`config.mk`:
```
export PLATFORM = asap7
export DESIGN_NAME = spi_slave_port
export DESIGN_NICKNAME = d
export VERILOG_FILES = /design/src/rtl/spi_pkg.sv /design/src/rtl/spi_sync_edge.sv /design/src/rtl/spi_slave_port.sv
export SDC_FILE = /design/constraint.sdc
export NUM_CORES = 1
export LEC_CHECK = 0
export ABC_CLOCK_PERIOD_IN_PS = 260
export BUFFER_PORTS_ARGS = -buffer_cell BUFx4_ASAP7_75t_R
export CAP_MARGIN = 20
export CELL_PAD_IN_SITES_DETAIL_PLACEMENT = 1
export CELL_PAD_IN_SITES_GLOBAL_PLACEMENT = 1
export CORE_ASPECT_RATIO = 0.9
export CORE_MARGIN = 1.5
export CORE_UTILIZATION = 30
export CORNER = TC
export CTS_CLUSTER_SIZE = 24
export DETAILED_ROUTE_END_ITERATION = 12
export GPL_TIMING_DRIVEN = 0
export PLACE_DENSITY_LB_ADDON = 0.05
export SYNTH_ARGS = -nofsm -noshare
export SYNTH_HDL_FRONTEND = slang
export SYNTH_SLANG_ARGS = --single-unit
```
`constraint.sdc`:
```
# times in ps, capacitances in fF
create_clock -name clk -period 260 [get_ports clk]
set_clock_uncertainty 5 [all_clocks]
set_input_delay 39 -clock clk [delete_from_list [all_inputs] [get_ports clk]]
set_output_delay 39 -clock clk [all_outputs]
set_load 3 [all_outputs]
```
`src/rtl/spi_pkg.sv`:
```
// rtl/spi_pkg.sv - shared SPI mode constants and sequencer state encoding
package spi_pkg;

  // Mode 0 only: clock idles low, data sampled on the rising edge
  localparam logic CPOL      = 1'b0;
  localparam logic CPHA      = 1'b0;
  localparam logic LSB_FIRST = 1'b1;

  // Transfer state, shared with the master sequencer
  localparam logic [0:0] ST_IDLE   = 1'b0;
  localparam logic [0:0] ST_ACTIVE = 1'b1;

endpackage

```
`src/rtl/spi_sync_edge.sv`:
```
// rtl/spi_sync_edge.sv - multi-flop input synchronizer with rise/fall detect
module spi_sync_edge #(
  parameter int   SYNC_STAGES = 2,
  parameter logic RESET_VAL   = 1'b0
) (
  input  logic clk,
  input  logic rst,
  input  logic din,
  output logic rise,
  output logic fall
);

  logic [SYNC_STAGES-1:0] chain;
  logic                   q;
  logic                   q_d;
  logic [SYNC_STAGES:0]   primed;

  assign q = chain[SYNC_STAGES-1];

  // Edges are reported only once chain and history hold samples taken after
  // reset, so a line already at its active level when reset drops is not
  // mistaken for a fresh edge.
  assign rise = primed[SYNC_STAGES] & q & ~q_d;
  assign fall = primed[SYNC_STAGES] & ~q & q_d;

  // Shift the raw input through the chain and keep one previous sample
  always_ff @(posedge clk or posedge rst) begin
    if (rst) begin
      chain  <= {SYNC_STAGES{RESET_VAL}};
      q_d    <= RESET_VAL;
      primed <= '0;
    end else begin
      chain  <= {chain[SYNC_STAGES-2:0], din};
      q_d    <= q;
      primed <= {primed[SYNC_STAGES-1:0], 1'b1};
    end
  end

endmodule

```
`src/rtl/spi_slave_port.sv`:
```
// rtl/spi_slave_port.sv - oversampled mode-0 SPI slave with LSB-first word exchange
module spi_slave_port
  import spi_pkg::*;
#(
  parameter int DATA_W      = 8,
  parameter int SYNC_STAGES = 2
) (
  input  logic              clk,
  input  logic              rst,
  input  logic              sclk,
  input  logic              cs_n,
  input  logic              mosi,
  output logic              miso,
  output logic              miso_oe,
  input  logic [DATA_W-1:0] tx_data,
  input  logic              tx_load,
  output logic              tx_ready,
  output logic [DATA_W-1:0] rx_data,
  output logic              rx_valid,
  output logic              busy,
  output logic              frame_err,
  output logic              tx_underrun
);

  localparam int               CNT_W    = $clog2(DATA_W) + 1;
  localparam logic [CNT_W-1:0] CNT_FULL = CNT_W'(DATA_W);

  logic                   sclk_rise;
  logic                   sclk_fall;
  logic                   cs_rise;
  logic                   cs_fall;
  logic [SYNC_STAGES-1:0] mosi_sync;
  logic                   mosi_s;
  logic [0:0]             state;
  logic [CNT_W-1:0]       bit_cnt;
  logic [DATA_W-1:0]      rx_shift;
  logic [DATA_W-1:0]      tx_shift;
  logic [DATA_W-1:0]      tx_hold;
  logic                   word_done;
  logic                   word_start;

  spi_sync_edge #(
    .SYNC_STAGES (SYNC_STAGES),
    .RESET_VAL   (1'b0)
  ) u_sclk_sync (
    .clk  (clk),
    .rst  (rst),
    .din  (sclk),
    .rise (sclk_rise),
    .fall (sclk_fall)
  );

  spi_sync_edge #(
    .SYNC_STAGES (SYNC_STAGES),
    .RESET_VAL   (1'b1)
  ) u_cs_sync (
    .clk  (clk),
    .rst  (rst),
    .din  (cs_n),
    .rise (cs_rise),
    .fall (cs_fall)
  );

  // MOSI needs no edge detect, only the same delay as sclk so samples line up
  always_ff @(posedge clk or posedge rst) begin
    if (rst) begin
      mosi_sync <= '0;
    end else begin
      mosi_sync <= {mosi_sync[SYNC_STAGES-2:0], mosi};
    end
  end

  assign mosi_s     = mosi_sync[SYNC_STAGES-1];
  assign word_done  = (state == ST_ACTIVE) && (bit_cnt == CNT_FULL);
  assign word_start = ((state == ST_IDLE) && cs_fall) || (word_done && !cs_rise);
  assign busy       = (state == ST_ACTIVE);
  assign miso_oe    = busy;
  // The pad driver tristates on miso_oe; the data line itself is just bit 0
  assign miso       = tx_shift[0];

  // Transfer state, bit counter and the sticky framing error
  always_ff @(posedge clk or posedge rst) begin
    if (rst) begin
      state     <= ST_IDLE;
      bit_cnt   <= '0;
      frame_err <= 1'b0;
    end else if (state == ST_IDLE) begin
      if (cs_fall) begin
        state     <= ST_ACTIVE;
        bit_cnt   <= '0;
        frame_err <= 1'b0;
      end
    end else begin
      if (cs_rise) begin
        state   <= ST_IDLE;
        bit_cnt <= '0;
        if (!word_done && (bit_cnt != '0)) begin
          frame_err <= 1'b1;
        end
      end else if (word_done) begin
        bit_cnt <= '0;
      end else if (sclk_rise) begin
        bit_cnt <= bit_cnt + CNT_W'(1);
      end
    end
  end

  // Receive shifter and the one-clock delivery of each completed word
  always_ff @(posedge clk or posedge rst) begin
    if (rst) begin
      rx_shift <= '0;
      rx_data  <= '0;
      rx_valid <= 1'b0;
    end else begin
      rx_valid <= word_done;
      if (word_done) begin
        rx_data <= rx_shift;
      end else if (busy && sclk_rise) begin
        rx_shift <= {mosi_s, rx_shift[DATA_W-1:1]};
      end
    end
  end

  // Holding register, transmit shifter and underrun reporting. The sclk fall
  // that trails the last rise of a word arrives after the next word has been
  // loaded; bit_cnt is already 0 then, so that fall must not shift.
  always_ff @(posedge clk or posedge rst) begin
    if (rst) begin
      tx_hold     <= '0;
      tx_ready    <= 1'b1;
      tx_shift    <= '0;
      tx_underrun <= 1'b0;
    end else begin
      tx_underrun <= word_start && tx_ready;
      if (word_start) begin
        tx_shift <= tx_ready ? '0 : tx_hold;
      end else if (busy && sclk_fall && (bit_cnt != '0)) begin
        tx_shift <= {1'b0, tx_shift[DATA_W-1:1]};
      end
      // A load in the same clock as a word start lands after the start has
      // already seen the empty register
      if (tx_load && tx_ready) begin
        tx_hold  <= tx_data;
        tx_ready <= 1'b0;
      end else if (word_start) begin
        tx_ready <= 1'b1;
      end
    end
  end

endmodule
```
==> results of run 1 <==
==> how the worst max path moves through the flow <==
stage                     startpoint             to  slack, ps  depth (start not counted)
after global placement           rst  u_cs_sync.q_d        -87                          2
after floorplan           bit_cnt[0]    tx_shift[0]       -0.9                          5
final                     bit_cnt[2]    tx_shift[0]          3                          6
after CTS                 bit_cnt[2]    tx_shift[0]         -1                          6
after detailed placement  bit_cnt[0]    tx_shift[2]        -19                          5
after global routing      bit_cnt[2]    tx_shift[0]         -2                          6
==> cells in the mapped netlist <==
master       instances  share of area (%)
AND2x2               2               0.47
AND3x1               2               0.47
AND3x4               1               0.54
AND4x1               4                1.1
AO21x1               7                1.6
AO21x2               1               0.27
AO221x1              1               0.39
AO31x2               7                4.4
AOI21x1             11                3.4
AOI221x1             1               0.54
BUFx2                4               0.78
BUFx3                3               0.70
BUFx6f               4                1.6
DFFASRHQNx1         52                 53
INVx1               33                3.9
INVx2                3               0.47
NAND2x1             24                5.6
NOR2x1              12                2.8
NOR3x2               1               0.78
OA211x2              1               0.31
OA21x2              26                7.1
OA31x2               9                5.3
OAI21x1              2               0.62
OR2x2                8                1.9
OR3x1                3               0.70
OR4x1                4                1.1
OR5x1                2               0.62
TIEHIx1              1               0.12
==> worst min-delay path, cell delays in order <==
cell and delay [ps]:
BUFx2 15, BUFx4 24, INVx2 9, BUFx16f 21
==> metal layers <==
layer	GRT usage (%)	wire, µm
M7	0	0
M6	0	0
M5	1.349	19
M4	2.302	44
M3	8.185	304
M2	10.79	318
==> cells by family after synthesis <==
family                 after synthesis  share of synthesized area (%)
and+or+nand+nor                     63                          16.03
buffers and inverters               47                          7.354
AOI/OAI and AO/OA                   66                          23.89
DFF                                 52                          52.61
other                                1                         0.1167
==> layout make-up <==
| type | count | area share (%) |
|---|---|---|
| clock inverters | 1 | 0.1477 |
| multi-input cells | 130 | 31.01 |
| inverters | 36 | 3.396 |
| tie cells | 53 | 4.696 |
| plain buffers | 11 | 2.422 |
| well taps | 76 | 4.489 |
| repair buffers | 60 | 12.32 |
| flip-flops and latches | 52 | 39.93 |
| clock buffers | 7 | 1.595 |
==> power by group <==
part	leakage (µW)	switching [µW]	internal [µW]	total, µW
Clock	0.00105	76.8	56.5	133
Sequential	0.00889	52.8	283	336
Combinational	0.0277	114	140	254
==> timing repair <==
item / in CTS / in global routing
gates cloned: 1 / 0
setup endpoints to repair: 30 / 18
setup buffers: 12 / 3
hold buffers: 15 / 0
gates resized for setup: 6 / 5
endpoints found under the hold margin: 33 / 0
pin swaps: 6 / 0
==> per-stage QoR <==
step	TNS (ps)	instances	hold WS [ps]	instance area, µm²	total power (µW)
2_1_floorplan	-2.744	281	23.62	39.75	539.1
3_3_place_gp	-543.2	385	41.60	44.82	579.9
3_5_place_dp	-178.0	387	42.26	45.48	584.1
4_1_cts	-3.771	423	8.952	48.97	728.8
5_1_grt	-12.32	426	7.182	49.37	757.4
6_report	0	426	10.69	49.37	722.5
==> sequential cells by signal, indices dropped and copies added (netlist names), 4 cells and up <==
register / flops
bit_cnt: 4
rx_shift: 8
rx_data: 8
tx_hold: 8
tx_shift: 8
==> impl_metrics.yaml, run 1 <==
floorplanning:
  die_w_um: 14.78
  die_area_um2: 201.0
  die_height_um: 13.60
  num_rows: 38
  num_io_pins: 29
  start_util_pct: 31.17
  core-area_um2: 120.2
sta:
  fmax_ghz: 3.897
  final-max-slew-violation-count: 0
  finalHoldViolCount: 0
  finalSetupViolCount: 0
  slew_headroom_pct: 73.57
  period_share_pct: 98.68
  period_minus_slack_ps: 256.6
  setup_ws_ps: 3.422
  rsz0062_at_grt: "yes"
  tightestPinTransition_ps: 84.57
synth:
  syn-cell-area_um2: 37.47
  ys_seq_elements: 52
  yosysSeqAreaShare_pct: 52.61
  avgSynthCellArea_um2: 0.1636
  ys_warn_count: 1
  synth_cell_types: 28
  synthCells: 229
cells_and_area:
  fillCellCount: 741
  final_util_pct: 41.06
  mostFrequentLayoutCells: "TIEHIx1, DFFASRHQNx1, BUFx4"
  layout_commonest_cell: "TIEHIx1"
  syn2layout_area_growth_pct: 31.75
  layout-drive-gt1-share_pct: 40.29
  multi_input_area_um2: 15.31
  nets: 363
  n_antenna_cell: 0
  regArea_um2: 19.71
grt:
  grt_max_degree: 28
  grt_overflow_total: 0
  grt_pass1_wl_um: 1148
  grt_pass1_vias: 2320
  track_usage_pct: 4.585
drt:
  finalWirelength_um: 685
  via_per_inst: 5.589
  via_count: 2381
  dr.pass1.iters: 4
  drt_iter0_drc: 9
  final_antenna_net_count: 0
  drc_errors: 0
  wl_per_cell_um: 1.608
placement:
  numPortBuffers: 28
  hpwl_um: 473.4
  gp_congestion: 0.4933
  pre_cts_ws_ps: -18.88
critical_path:
  required_ps: 300
  r2r_slack_ps: 3
  rr_startpoint: "bit_cnt[2]"
  start_kind: "register"
  end_kind: "register"
  cp_data_arrival_time_ps: 296
  crit_fanout: 6
  r2r_cells: 6
  path_class: "register to register"
  cpLargestDelayFamily: "compound AO/OA/AOI/OAI gates"
  path_cells: "AND3x4 > OA211x2 > BUFx6f > BUFx12f > OA31x2 > AO31x2"
  slowest_stage: "DFFASRHQNx1"
  crit_path_max_incr_delay_ps: 77
  worstReg2RegEnd: "tx_shift[0]"
  crit_buf_inv: 2
status:
  status: "finished, final reports clean"
clock_tree:
  clock_tree.buffer_depth: 2
  cts_sinks: 52
  clock_latency_ps: 60
  tritoncts: "built"
  htreeDepth: 2
  clkTransAtPathRegs_ps: 29
  numCtsBuffers: 5
  cts-root-buf: "BUFx4"
flow_run:
  maxCapViolCount: 0
pwr:
  power.leakage_uw: 0.03761
  power.density_nw_per_um2: 14640
  ir_drop_uv: 3456
min_path:
  min_path_type: "input port to asynchronous set/reset pin"
No activity file was read; power rests on OpenSTA's default activity.
==> run 2: changes to the inputs <==
ABC_CLOCK_PERIOD_IN_PS = 210   (was 260)
CORE_UTILIZATION = 44   (was 30)
clock period = 210 ps   (was 260 ps; I/O delays follow)
==> run 2 against run 1 <==
The flow now finishes with violations (negative setup slack). Global-route usage grew 1.6 points. Register-to-register slack worse by 55 ps. Sequential cell count unchanged. Clock power increased by 15%. Die area is 26% lower. Sequential power is 26% higher. Worst setup slack worse by 55 ps. Critical endpoint is now tx_shift[6]. Largest cell class unchanged. Final area rose by 7.0%. Critical path type unchanged.
==> impl_metrics.yaml, run 2 (synthesis gave the netlist of run 1 again) <==
cells_and_area:
  fillCellCount: 573
  mostFrequentLayoutCells: "TIEHIx1, DFFASRHQNx1, BUFx6f"
  nets: 387
  n_antenna_cell: 0
  syn2layout_area_growth_pct: 41.01
  layout_commonest_cell: "TIEHIx1"
  layout-drive-gt1-share_pct: 48.13
  final_cell_count_no_fill: 436
grt:
  grt_max_degree: 53
  gr-max-usage-layer: "M3"
  grt_overflow_total: 0
  grt_pass1_vias: 2534
  grt_pass1_wl_um: 1210
  grt.m2_usage_pct: 12.74
  track_usage_pct: 6.156
  use_m4_pct: 1.629
  grt_util_m3_pct: 13.66
sta:
  fin_hold_ws_ps: 4.043
  tightestPinTransition_ps: 232.0
  period_share_pct: 124.4
  final-max-slew-violation-count: 0
  finalSetupViolCount: 39
  finalHoldViolCount: 0
  fmax_ghz: 3.827
  period_minus_slack_ps: 261.3
  rsz0062_at_grt: "yes"
  setup_ws_ps: -51.31
  slew_headroom_pct: 27.49
critical_path:
  required_ps: 250
  path_cells: "AND3x4 > OA211x2 > BUFx6f > NOR3x2 > AO31x2"
  r2r_slack_ps: -51
  end_kind: "register"
  slowest_stage: "DFFASRHQNx1"
  cpLargestDelayFamily: "flip-flops"
  cp_data_arrival_time_ps: 301
  crit_fanout: 5
  path_class: "register to register"
  start_kind: "register"
  crit_buf_inv: 1
  crit_path_max_incr_delay_ps: 82
clock_tree:
  clkTransAtPathRegs_ps: 51
  htreeDepth: 2
  cts_sinks: 52
  tritoncts: "built"
  clock_latency_ps: 62
  cts-root-buf: "BUFx2"
  clock_tree.buffer_depth: 2
  numCtsBuffers: 5
drt:
  dr.pass1.iters: 4
  drc_errors: 0
  drt_iter0_drc: 57
  via_count: 2622
  final_antenna_net_count: 0
  finalWirelength_um: 788
  via_per_inst: 6.014
  wl_per_cell_um: 1.807
floorplanning:
  die_height_um: 11.75
  num_io_pins: 29
  die_area_um2: 149.6
  start_util_pct: 46.32
  num_rows: 31
  die_w_um: 12.73
  core-area_um2: 80.90
min_path:
  min_path_type: "input port to register"
pwr:
  power_uw: 979.8
  power.leakage_uw: 0.04546
  power.density_nw_per_um2: 18540
  ir_drop_uv: 5810
flow_run:
  maxCapViolCount: 0
placement:
  numPortBuffers: 28
  placed_cells: 371
  gp_congestion: 0.5287
  hpwl_um: 478.4
status:
  violations: "negative setup slack"
  status: "complete, but fails checks"
[run 2: stage by stage]
stage	setup WS, ps	utilization [%]	TNS, ps	instance area, µm²
after floorplan	-50.09	-	-834.4	40.14
after global placement	-64.78	55.38	-1316	44.80
after detailed placement	-67.74	55.38	-1407	44.80
after CTS	-48.99	61.42	-1113	49.69
after global routing	-55.32	65.31	-1526	52.84
final	-51.31	65.31	-1271	52.84
[run 2: path summary, 6_finish.rpt]
check                                   startpoint                     to  cells past startpoint
worst max-delay path                    bit_cnt[1]            tx_shift[6]                      5
worst min-delay path                    tx_data[0]             tx_hold[0]                      3
worst max register to register          bit_cnt[1]            tx_shift[6]                      5
worst min register to register  u_cs_sync.chain[0]     u_cs_sync.chain[1]                      1
max in group asynchronous                      rst               tx_ready                      2
min in group asynchronous                      rst  u_sclk_sync.primed[1]                      2
[run 2: worst reg2reg max path, delay by kind of cell, from the launching register on]
| family | cells | stage delay (ps) |
|---|---|---|
| buf+inv | 1 | 26 |
| flops | 1 | 82 |
| simple gates | 2 | 66 |
| compound gates | 2 | 68 |
[run 2: layout make-up]
| type | instances | area [µm²] | share of cell area (%) |
|---|---|---|---|
| Clock inverter | 2 | 0.2187 | 0.4139 |
| Inverter | 36 | 1.750 | 3.311 |
| Buffer | 11 | 1.808 | 3.422 |
| Tap cell | 62 | 1.808 | 3.422 |
| Timing Repair Buffer | 84 | 8.690 | 16.45 |
| Clock buffer | 6 | 0.5686 | 1.076 |
| Tie cell | 53 | 2.318 | 4.387 |
| Sequential cell | 52 | 19.71 | 37.31 |
| Multi-Input combinational cell | 130 | 15.97 | 30.22 |
[run 2: repair_timing]
action | CTS | global route
endpoints found under the setup margin | 47 | 54
resized for setup | 19 | 47
setup buffers | 21 | 10
gates cloned | 4 | 2
pin swaps | 9 | 14
hold endpoints to repair | 11 | 4
hold buffers | 17 | 4
[run 2: report_power, final]
| part | internal [µW] | switching, µW | total (µW) | leakage, µW |
|---|---|---|---|---|
| sequential | 349 | 75.8 | 425 | 0.00889 |
| combinational | 231 | 172 | 402 | 0.0356 |
| clock | 51.3 | 102 | 153 | 0.000929 |
| total | 631 | 349 | 980 | 0.0455 |
[run 2: layer usage]
layer  vias up  share of wire [%]  wire length (µm)
M2        1498                 36               283
M1         989                  -                 -
M5           0                2.9                23
M4          25                6.0                47
M6           0                  0                 0
M3         110                 55               434
M7           -                  0                 0
